File: src/rtl/divider_pkg.sv
// Shared types and constants for the restoring-divider controller.
package divider_pkg;

  typedef enum logic [2:0] {
    IDLE = 3'd0,
    LOAD = 3'd1,
    SUB  = 3'd2,
    TEST = 3'd3,
    DONE = 3'd4
  } state_t;

  localparam logic [1:0] SEL_ADDER = 2'b01;
  localparam logic [1:0] SEL_LOAD  = 2'b10;
  localparam logic [1:0] SEL_HOLD  = 2'b11;

endpackage

File: src/rtl/divider_if.sv
// Controller <-> datapath/system signal bundle; master is the controller side.
interface divider_if;
  logic       start;
  logic       sign;
  logic       load;
  logic       add;
  logic       shift;
  logic       inbit;
  logic [1:0] sel;
  logic       busy;
  logic       done;

  modport master (input  start, sign,
                  output load, add, shift, inbit, sel, busy, done);
  modport slave  (output start, sign,
                  input  load, add, shift, inbit, sel, busy, done);
endinterface

File: src/rtl/divider_controller.sv
// Control FSM for the 8/7-bit restoring divider: one load-and-shift,
// then N_ITER subtract/test iterations, then a one-cycle done pulse.
module divider_controller
  import divider_pkg::*;
#(
  parameter int N_ITER = 8,
  parameter int CNT_W  = 3
) (
  input  logic     clk,
  input  logic     reset,
  divider_if.master bus
);

  state_t             state, state_nxt;
  logic [CNT_W-1:0]   cnt, cnt_nxt;

  always_ff @(posedge clk) begin
    if (reset) begin
      state <= IDLE;
      cnt   <= '0;
    end else begin
      state <= state_nxt;
      cnt   <= cnt_nxt;
    end
  end

  always_comb begin
    state_nxt = state;
    cnt_nxt   = cnt;
    bus.load  = 1'b0;
    bus.add   = 1'b0;
    bus.shift = 1'b0;
    bus.inbit = 1'b0;
    bus.sel   = SEL_HOLD;
    bus.busy  = 1'b0;
    bus.done  = 1'b0;

    case (state)
      IDLE: if (bus.start) state_nxt = LOAD;

      LOAD: begin
        bus.load  = 1'b1;
        bus.sel   = SEL_LOAD;
        bus.shift = 1'b1;
        bus.busy  = 1'b1;
        cnt_nxt   = '0;
        state_nxt = SUB;
      end

      SUB: begin
        bus.sel   = SEL_ADDER;
        bus.busy  = 1'b1;
        state_nxt = TEST;
      end

      // Negative trial: add divisor back before shifting in a 0.
      // Non-negative: keep the difference and shift in a 1.
      TEST: begin
        bus.busy  = 1'b1;
        bus.shift = 1'b1;
        if (bus.sign) begin
          bus.sel   = SEL_ADDER;
          bus.add   = 1'b1;
          bus.inbit = 1'b0;
        end else begin
          bus.sel   = SEL_HOLD;
          bus.add   = 1'b0;
          bus.inbit = 1'b1;
        end
        cnt_nxt = cnt + CNT_W'(1);
        if (cnt == CNT_W'(N_ITER - 1)) state_nxt = DONE;
        else                           state_nxt = SUB;
      end

      DONE: begin
        bus.done  = 1'b1;
        state_nxt = IDLE;
      end

      default: state_nxt = IDLE;
    endcase
  end

endmodule

File: src/flat_wrapper.sv
// flat-port wrapper written by rule: the top's interface ports become plain ports
module divider_controller_flat import divider_pkg::*;
#(
  parameter int N_ITER = 8,
  parameter int CNT_W  = 3
)
  (clk, reset, bus_start, bus_sign, bus_load, bus_add, bus_shift, bus_inbit, bus_sel, bus_busy, bus_done);
  divider_if bus_i ();
  input  logic clk;
  input  logic reset;
  input wire logic [$bits(bus_i.start)-1:0] bus_start;
  input wire logic [$bits(bus_i.sign)-1:0] bus_sign;
  output wire logic [$bits(bus_i.load)-1:0] bus_load;
  output wire logic [$bits(bus_i.add)-1:0] bus_add;
  output wire logic [$bits(bus_i.shift)-1:0] bus_shift;
  output wire logic [$bits(bus_i.inbit)-1:0] bus_inbit;
  output wire logic [$bits(bus_i.sel)-1:0] bus_sel;
  output wire logic [$bits(bus_i.busy)-1:0] bus_busy;
  output wire logic [$bits(bus_i.done)-1:0] bus_done;
  assign bus_i.start = bus_start;
  assign bus_i.sign = bus_sign;
  assign bus_load = bus_i.load;
  assign bus_add = bus_i.add;
  assign bus_shift = bus_i.shift;
  assign bus_inbit = bus_i.inbit;
  assign bus_sel = bus_i.sel;
  assign bus_busy = bus_i.busy;
  assign bus_done = bus_i.done;
  divider_controller #(.N_ITER(N_ITER), .CNT_W(CNT_W)) u_core (.clk(clk), .reset(reset), .bus(bus_i));
endmodule
File: config.mk
export PLATFORM = ihp-sg13g2
export DESIGN_NAME = divider_controller_flat
export DESIGN_NICKNAME = d
export VERILOG_FILES = /design/src/rtl/divider_pkg.sv /design/src/rtl/divider_if.sv /design/src/rtl/divider_controller.sv /design/src/flat_wrapper.sv
export SDC_FILE = /design/constraint.sdc
export NUM_CORES = 1
export LEC_CHECK = 0
export BUFFER_PORTS_ARGS = -buffer_cell sg13g2_buf_2
export CORE_AREA = 20 20 83 86
export CTS_BUF_LIST = sg13g2_buf_2
export DETAILED_ROUTE_END_ITERATION = 6
export DIE_AREA = 0 0 103 106
export GPL_ROUTABILITY_DRIVEN = 0
export PLACE_DENSITY = 0.39
export SLEW_MARGIN = 20
export SYNTH_ARGS = -nofsm -noshare
export SYNTH_HDL_FRONTEND = slang
export SYNTH_SLANG_ARGS = --single-unit
export TNS_END_PERCENT = 1
File: constraint.sdc
create_clock -name clk -period 1.05 [get_ports clk]
set_clock_uncertainty 0.2 [all_clocks]
set_input_delay 0.105 -clock clk [delete_from_list [all_inputs] [get_ports clk]]
set_output_delay 0.105 -clock clk [all_outputs]
set_load 0.005 [all_outputs]
; ---- Yosys cells after proc, flatten, opt, wreduce, memory -nomap -nowiden
; Index checks and enable logic that the tools add are counted.
[classes]
add_sub_neg = 1
eq_ne = 6
muxes = 14
n_reduce_logical = 4
[op_table]
columns = op, count
row1 = 3-bit one-hot mux with 4 select lines, 1
row2 = 1-bit two-way mux, 8
row3 = 3-bit by 2-bit equality test with 1-bit output (second input constant), 2
row4 = 3-bit equality test (second input constant), 2
row5 = 3-bit two-way mux, 2
row6 = 2-bit one-hot mux with 3 select lines, 1
row7 = 3-bit one-hot mux with 2 select lines, 1
row8 = 3-bit by 1-bit adder with 3-bit output (second input constant), 1
row9 = 3-bit by 1-bit equality test with 1-bit output (second input constant), 1
row10 = 3-bit zero test, 1
row11 = 3-bit OR reduction, 1
row12 = 2-bit two-way mux, 1
row13 = 2-bit != test (second input constant), 1
row14 = 2-bit nonzero test, 1
row15 = 2-bit OR reduction, 1
[totals]
register_bits = 6
inputBits = 4
out_inout_bits = 8
elab_cells = 27

; ---- Depth between registers and ports, before layout
; Gate-level depths: netlist of the first run.
[logic_depth]
word_depth = 3
mapped_depth = 4
depth_no_buf = 4

; ---- Least setup slack after synthesis of the first run
; Ideal clock, no wire load.
[synth_timing]
path_kind = register -> register
from = register u_core.state[2]
to = register u_core.cnt[2]
setup_time_ns = 0.123
t_arrival_ns = 0.621
required_time_ns = 0.727
path_slack_ns = 0.107
stages_incl_launch_ff = 4
path_buffers = 0
synth_period_minus_slack_ns = 0.943
cell_sequence = dfrbpq_1 -> nand2b_2 -> or4_1 -> a21oi_1
[synth_between]
elab_chain_len = 2
word_cells_on_any_way = 4
classes_between = eq/ne: 2 / mux: 1 / reduce/logical: 1
[synth_rtl]
columns = item, line_no
row1 = from (decl), divider_controller.sv:14  ; state_t state, state_nxt;
row2 = from (signal assigned), divider_controller.sv:22  ; state <= state_nxt;
row3 = 3-bit by 2-bit equality test with 1-bit output or 3-bit by 1-bit equality test with 1-bit output (tied branches), divider_controller.sv:38  ; case (state)
row4 = 3-bit one-hot mux with 2 select lines or 2-bit nonzero test (tied branches), n/a
row5 = to (signal assigned), divider_controller.sv:23  ; cnt <= cnt_nxt;
row6 = to (decl), divider_controller.sv:15  ; logic [CNT_W-1:0] cnt, cnt_nxt;
; Parallel ways exist; a longest one is shown, timed or not.
; A chain may end at the register's enable or synchronous reset.

; ---- Worst setup path after layout of the first run
[layout_timing]
from = register u_core.state[1]
to = output bus_add
[layout_between]
elab_chain_len = 2
[layout_rtl]
columns = item, line_no
row1 = 3-bit by 2-bit equality test with 1-bit output, divider_controller.sv:38
row2 = 1-bit two-way mux, divider_controller.sv:38
row3 = to (decl), flat_wrapper.sv:14  ; output wire logic [$bits(bus_i.add)-1:0] bus_add;
; Every way passes these cells.

==> results of run 1 <==
through the flow:
step           hold WS, ns  utilization  instances
2_1_floorplan      -0.0423            -         44
3_3_place_gp        0.0822        0.200         58
3_5_place_dp        0.0795        0.200         58
4_1_cts              0.138        0.219         63
5_1_grt              0.158        0.231         65
6_report             0.136        0.231         65
registers in the layout, indices dropped and copies added, names as in the netlist:
register      cells
u_core.state      3
u_core.cnt        3
repair_timing:
action | CTS | global route
pin swaps | 0 | 3
endpoints found under the setup margin | 2 | 5
setup buffers | 0 | 2
hold buffers | 2 | 0
gates resized for setup | 4 | 6
hold endpoints to repair | 6 | 0
gates cloned | 0 | 0
final cells by class:
type | count | area [um^2]
Clock buffer | 3 | 27.2
Inverter | 5 | 38.1
Tie cell | 6 | 43.5
Sequential cell | 6 | 298
Multi-Input combinational cell | 27 | 270
Fill cell | 276 | 2900
Timing Repair Buffer | 18 | 194
cell usage after synthesis (all sizes together), types with 2 or more instances:
master	n	area share
and2	2	0.030
nor3	2	0.030
nor2	6	0.073
nand2b	2	0.040
inv	5	0.055
nor4	2	0.036
nand2	2	0.024
a21oi	2	0.030
nor2b	2	0.030
nand4	2	0.036
dfrbpq	6	0.49
critical path, stage by stage, from the launching register on:
cell	delay, ns
dfrbpq_2	0.23
inv_4	0.04
nor2_2	0.06
and3_1	0.12
buf_2	0.08
layer usage:
layer   global-route usage  wire (um)
Metal3              0.0382        667
Metal2              0.0359        591
Metal4                   0          0
Metal5                   0          0
path summary, 6_finish.rpt:
kind / from / end / slack, ns
worst max-delay path: u_core.state[1] / bus_add / 0.06
worst min-delay path: u_core.cnt[1] / u_core.cnt[1] / 0.14
worst max register to register: u_core.state[2] / u_core.cnt[2] / 0.08
worst min register to register: u_core.cnt[1] / u_core.cnt[1] / 0.14
power groups by stage:
stage               logic, mW  registers [mW]  clock network [mW]
floorplan              0.0256           0.326                   0
global placement       0.0526           0.327                   0
detailed placement     0.0521           0.327                   0
CTS                    0.0585           0.324               0.119
global route           0.0737           0.327               0.131
finish                 0.0654           0.327               0.113
kinds of logic after synthesis:
logic type	Yosys count	synth area share
AND/OR/NAND/NOR	22	0.347
flip-flops	6	0.492
buffers and inverters	5	0.0547
AO/OA/AOI/OAI	4	0.0638
multiplexers	1	0.0304
other	1	0.0122
==> results.ini, run 1 <==
[status]
status = complete, no violations

[floorplan]
nWellTaps = 0
die_h_um = 106
die_w_um = 103
floorplan.rows = 16
core_area_um2 = 3770
die_area_um2 = 10900
ios = 12
initial_core_util = 0.158

[finish]
area_growth_pct = 45.9
final_cell_mix = 15 x buf_2, 6 x tiehi, 4 x nor2_1, 4 x dfrbpq_1, 3 x inv_1
layout_commonest_cell = buf_2
num_antenna_cells = 0
layout.nets = 71
drive_gt1_frac = 0.369
final_area_um2 = 871

[detailed_routing]
drc = 0
viasPerCell = 4.95
detailroute.via_count = 322
first_pass_iters = 3
wl_mm = 1.26
ant_nets = 0
routedWlPerCell_um = 19.4
drtIter0Drc = 13

[cts]
clk_latency_ns = 0.15
clockBufferDepth = 2
cts-buffers-inserted = 3
ctsHtreeMaxLevel = 1
cts.sink_count = 6
path_clk_slew_ns = 0.04
cts_root_buffer = buf_2
cts_tree = done

[logic_synthesis]
ys_seq_elements = 6
synth_ff_type = dfrbpq_1
synth_cells = 39
synth_area_per_cell_um2 = 15.3
yosysUniqueCellTypes = 19
ys_warn_count = 1
netlist_area_um2 = 597
yosysSeqAreaShare = 0.492

[sta]
tns_ns = 0
max_slew_margin = 0.947
worst_slack_ns = 0.0644
slew_violations = 0
fanout_violations = 0
setup_viol = 0
tightest_slew_ns = 0.132
final-hold-violation-count = 0
fin_crit_ns = 0.986
rsz0062_at_grt = true
post-route-period-util = 0.939
max_freq_ghz = 1.01

[placed_design]
hpwl_um = 993
placed_area_um2 = 755
io_buffers = 11
pre_cts_slack_ns = 0.105

[power]
power_density_nw_per_um2 = 580
vdd_drop_max_uv = 7200
sw_frac_of_total = 0.184
p_sw_uw = 92.9
power_uw = 505
p_int_uw = 412
p_seq_frac = 0.647
p_leak_nw = 184
power_frac_comb = 0.129
p_clk_frac = 0.223

[global_route]
grt_max_degree = 8
grt_usage = 0.0187
grt_remaining_overflow = 0
grt_pass1_vias = 333
antenna_found_initial = 0
grt_first_pass_wirelength_mm = 1.99

[worst_setup_path]
path_max_fanout = 7
arrival_ns = 0.68
startpoint_type = flop
end_kind = primary output
reg2regPathDepth = 4
path_class = flop to primary output
crit_required_ns = 0.74

[hold_path]
min_path_type = flop to flop
hold_depth = 2

[run]
cap_violations = 0

Power figures use the tool's default switching activity.
==> run 2, diff against run 1 <==
==> constraint.sdc (replaced) <==
create_clock -name clk -period 1.05 [get_ports clk]
set_clock_uncertainty 0.2 [all_clocks]
set_input_delay 0.0525 -clock clk [delete_from_list [all_inputs] [get_ports clk]]
set_output_delay 0.0525 -clock clk [all_outputs]
set_load 0.005 [all_outputs]
==> run 2 against run 1 <==
Effect of this change: global-route usage about the same; largest power group unchanged; worst setup slack worse by 0.011 ns; routed wire length is 2.7% lower.
==> results.ini, run 2 (synthesized netlist as in run 1, its figures left out) <==
[sta]
tightest_slew_ns = 0.131  ; -0.00170 ns
setup_viol = 0  ; unchanged
max_freq_ghz = 1.00  ; -1.1%
tns_ns = 0  ; unchanged
post-route-period-util = 0.949  ; +0.0107
rsz0062_at_grt = true
fanout_violations = 0  ; unchanged
final-hold-violation-count = 0  ; unchanged
fin_crit_ns = 0.997  ; +0.0112 ns
max_slew_margin = 0.948  ; about the same
slew_violations = 0  ; unchanged

[worst_setup_path]
cpPeakStageDelay_ns = 0.19  ; -0.04 ns
r2r_end = u_core.cnt[2]
cpMostUsedCell = buf_2
end_kind = primary output
startpoint_type = flop
arrival_ns = 0.74  ; +0.06 ns
crit_required_ns = 0.80  ; +0.06 ns
rr_startpoint = u_core.state[2]
cp_cell_sequence = buf_2 > nor2_1 > and2_1 > buf_2
path_class = flop to primary output
slowest_stage = dfrbpq_1
reg2regPathDepth = 3  ; -1
r2r_slack_ns = 0.11  ; +0.03 ns
path_max_fanout = 5  ; -2

[cts]
path_clk_slew_ns = 0.04  ; about the same
clk_latency_ns = 0.15  ; about the same
cts-buffers-inserted = 3  ; unchanged
cts_root_buffer = buf_2
clockBufferDepth = 2  ; unchanged
ctsHtreeMaxLevel = 1  ; unchanged
cts.sink_count = 6  ; unchanged
cts_tree = done
post-cts-setup-buffers = 0  ; unchanged

[global_route]
grt_pass1_vias = 322  ; -3.3%
grt_remaining_overflow = 0  ; unchanged
grt_max_degree = 8  ; unchanged
grt_first_pass_wirelength_mm = 1.93  ; -3.3%
grt_usage = 0.0182  ; -0.000482
antenna_found_initial = 0  ; unchanged

[finish]
layout_commonest_cell = buf_2
fin_cells = 63  ; -3.1%
num_antenna_cells = 0  ; unchanged
top_regs = u_core.cnt: 3 flops, u_core.state: 3 flops
final_cell_mix = 16 x buf_2, 6 x nor2_1, 6 x tiehi
drive_gt1_frac = 0.302  ; -0.0676
area_growth_pct = 37.4
layout.nets = 69  ; -2.8%
multiInputGateArea_um2 = 263  ; -2.7%
regArea_um2 = 296  ; -0.61%
fill_cells = 278  ; +0.72%

[power]
vdd_drop_max_uv = 2140  ; -70%
p_leak_nw = 186  ; +1.2%
power_density_nw_per_um2 = 598  ; +3.2%
power_uw = 491  ; -2.8%

[floorplan]
ios = 12  ; unchanged
nWellTaps = 0  ; unchanged
die_area_um2 = 10900  ; unchanged
floorplan.rows = 16  ; unchanged
die_w_um = 103  ; unchanged
die_h_um = 106  ; unchanged
core_area_um2 = 3770  ; unchanged
initial_core_util = 0.158  ; unchanged

[detailed_routing]
metal4WireLength_um = 5  ; +5 um
drc = 0  ; unchanged
wl_mm = 1.22  ; -2.7%
wl_metal3_um = 669  ; +0.30%
drtIter0Drc = 16  ; +3
metal2_length_um = 548  ; -7.3%
detailroute.via_count = 307  ; -4.7%
first_pass_iters = 3  ; unchanged
highest_layer = Metal4
viasPerCell = 4.87  ; -1.6%
routedWlPerCell_um = 19.4  ; +0.39%
ant_nets = 0  ; unchanged

[hold_path]
min_from = bus_sign
min_path_type = input pin to primary output
hold_depth = 3  ; +1
min_to = bus_add

[status]
status = complete, no violations

[placed_design]
io_buffers = 11  ; unchanged
placed_cells = 58  ; unchanged
hpwl_mm = 1.01  ; +1.2%

[run]
cap_violations = 0  ; unchanged

-- run 2: worst max-delay path by stage --
stage                                from             to  slack (ns)  cells after the start
final                     u_core.state[0]       bus_done        0.05                      4
after global routing      u_core.state[0]       bus_done      0.0002                      4
after CTS                 u_core.state[0]       bus_done        0.02                      4
after detailed placement  u_core.state[2]  u_core.cnt[2]        0.12                      3
after global placement    u_core.state[2]  u_core.cnt[2]        0.12                      3
after floorplan           u_core.state[2]  u_core.cnt[2]        0.11                      3
-- run 2: where the power goes --
| part | switching (mW) | total [mW] | internal, mW |
|---|---|---|---|
| clock | 0.0538 | 0.110 | 0.0561 |
| sequential | 0.00462 | 0.323 | 0.318 |
| combinational | 0.0288 | 0.0577 | 0.0288 |
-- run 2: area by class of cell --
type | instances | area share
Timing Repair Buffer | 16 | 0.192
Multi-Input combinational cell | 27 | 0.321
Clock buffer | 3 | 0.0332
Inverter | 5 | 0.0398
Sequential cell | 6 | 0.361
Tie cell | 6 | 0.0531
-- run 2: repair_timing --
item,in CTS,in global routing
gates resized for setup,0,3
setup endpoints to repair,0,3
hold buffers,2,0
hold endpoints to repair,6,0
-- run 2: stage by stage --
step | hold WS (ns) | util | setup WS (ns) | instance area, um^2
2_1_floorplan | -0.0948 | - | 0.107 | 633
3_3_place_gp | 0.0308 | 0.200 | 0.122 | 755
3_5_place_dp | 0.0206 | 0.200 | 0.117 | 755
4_1_cts | 0.117 | 0.216 | 0.0160 | 815
5_1_grt | 0.130 | 0.217 | 0.000244 | 820
6_report | 0.117 | 0.217 | 0.0531 | 820
-- run 2: worst max-delay path, delay by kind of cell, from the launching register on --
| kind | cells | cell delay (ns) |
|---|---|---|
| buf+inv | 2 | 0.17 |
| flops | 1 | 0.19 |
| simple gates | 2 | 0.25 |
-- run 2: layer usage --
| metal | global-route usage | up-vias |
|---|---|---|
| Metal1 | - | 178 |
| Metal2 | 0.0372 | 127 |
| Metal3 | 0.0355 | 2 |
| Metal4 | 0 | 0 |
| Metal5 | 0 | - |
==> run 3, diff against run 2 <==
clock period = 1.27 ns   (was 1.05 ns; I/O delays follow)
==> run 3 against run 2 <==
Effect of this change: flip-flop and latch count is the same; total power is 18% lower; cell count down 4.8%; combinational power shrank 25%; worst setup slack gained 0.14 ns; critical path depth unchanged; routed wire length grew 1.4%; design area decreased by 3.3%.
==> results.ini, run 3 (synthesized netlist as in run 1, its figures left out) <==
[status]
status = complete, no violations

[sta]
final-hold-violation-count = 0  ; unchanged
max_slew_margin = 0.940  ; -0.00800
max_freq_ghz = 0.928
slew_violations = 0  ; unchanged
setup_viol = 0  ; unchanged
tns_ns = 0  ; unchanged
fin_crit_ns = 1.08
rsz0062_at_grt = false
fanout_violations = 0  ; unchanged
holdWs_ns = 0.134  ; +0.0168 ns
tightest_slew_ns = 0.151  ; +0.0201 ns
post-route-period-util = 0.849

[cts]
ctsHtreeMaxLevel = 1  ; unchanged
cts.sink_count = 6  ; unchanged
ctsResizeCount = 0  ; unchanged
clockBufferDepth = 2  ; unchanged
cts_tree = done
cts_root_buffer = buf_2
path_clk_slew_ns = 0.04  ; about the same
clk_latency_ns = 0.14  ; about the same
cts-buffers-inserted = 3  ; unchanged
post-cts-setup-buffers = 0  ; unchanged

[floorplan]
nWellTaps = 0  ; unchanged
core_area_um2 = 3770  ; unchanged
die_w_um = 103  ; unchanged
ios = 12  ; unchanged
floorplan.rows = 16  ; unchanged
initial_core_util = 0.158  ; unchanged
die_area_um2 = 10900  ; unchanged
die_h_um = 106  ; unchanged

[global_route]
grt_usage = 0.0185  ; +0.000289
antenna_found_initial = 0  ; unchanged
grt_first_pass_wirelength_mm = 1.92  ; -0.36%
grt_pass1_vias = 304  ; -5.6%
grt_remaining_overflow = 0  ; unchanged
grt_max_degree = 9  ; +1

[hold_path]
min_path_type = input pin to primary output

[detailed_routing]
viasPerCell = 5.20  ; +6.7%
ant_nets = 0  ; unchanged
detailroute.via_count = 312  ; +1.6%
drtIter0Drc = 23  ; +7
wl_mm = 1.24  ; +1.4%
routedWlPerCell_um = 20.7  ; +6.5%
first_pass_iters = 3  ; unchanged
drc = 0  ; unchanged

[power]
p_leak_nw = 187  ; +0.75%
vdd_drop_max_uv = 1370  ; -36%
power_density_nw_per_um2 = 507  ; -15%
power_uw = 402  ; -18%

[worst_setup_path]
arrival_ns = 0.81  ; +0.07 ns
crit_family = flip-flops
path_max_fanout = 8  ; +3
slowest_stage = dfrbpq_1
end_kind = primary output
cp_cell_sequence = inv_1 > nor2_1 > and3_1 > buf_2
cpPeakStageDelay_ns = 0.26  ; +0.07 ns
crit_required_ns = 1.01  ; +0.21 ns
crit_buf_inv = 2  ; unchanged
path_class = flop to primary output
startpoint_type = flop

[run]
cap_violations = 0  ; unchanged

[finish]
final_cell_mix = 14 x buf_2, 6 x nor2_1, 6 x dfrbpq_1, 6 x tiehi, 4 x inv_1
area_growth_pct = 32.8
fin_cells = 60  ; -4.8%
drive_gt1_frac = 0.267  ; -0.0349
top_regs = u_core.cnt: 3 flops, u_core.state: 3 flops
layout_commonest_cell = buf_2
layout.nets = 66  ; -4.3%
num_antenna_cells = 0  ; unchanged
final_util = 0.210  ; -0.00721

[placed_design]
io_buffers = 11  ; unchanged
placed_cells = 55  ; -5.2%
hpwl_mm = 1.02  ; +1.6%

[run 3: stage by stage]
stage | area [um^2] | setup slack, ns
floorplan | 633 | 0.327
global placement | 733 | 0.282
detailed placement | 733 | 0.263
CTS | 793 | 0.181
global route | 793 | 0.0902
finish | 793 | 0.192
[run 3: final timing paths]
path,cells past startpoint,start,to,slack (ns)
setup / recovery,4,u_core.state[1],bus_add,0.19
setup reg to reg,3,u_core.state[2],u_core.cnt[2],0.25
hold / removal,3,bus_sign,bus_add,0.13
hold reg to reg,2,u_core.cnt[1],u_core.cnt[1],0.14
[run 3: power by group]
part	switching (mW)	internal [mW]
Clock	0.0436	0.0464
Combinational	0.0213	0.0219
Sequential	0.00620	0.262
[run 3: cell type report]
| class | instances | area, um^2 |
|---|---|---|
| Fill cell | 276 | 2980 |
| Sequential cell | 6 | 294 |
| Multi-Input combinational cell | 27 | 263 |
| Timing Repair Buffer | 13 | 132 |
| Tie cell | 6 | 43.5 |
| Inverter | 5 | 32.7 |
| Clock buffer | 3 | 27.2 |
[run 3: what timing repair did]
item,4_1_cts,5_1_grt
hold endpoints to repair,6,0
hold buffers,2,0
endpoints found under the setup margin,0,0
[run 3: worst reg2reg max path, stage delays in order, from the launching register on]
cell,delay [ns]
dfrbpq_1,0.23
nand2b_2,0.19
or4_1,0.21
a21oi_1,0.07
[run 3: metal layers]
layer	vias up	wire [um]	track usage
Metal1	172	-	-
Metal2	140	542	0.0354
Metal3	0	699	0.0379
Metal4	0	0	0
Metal5	-	0	0
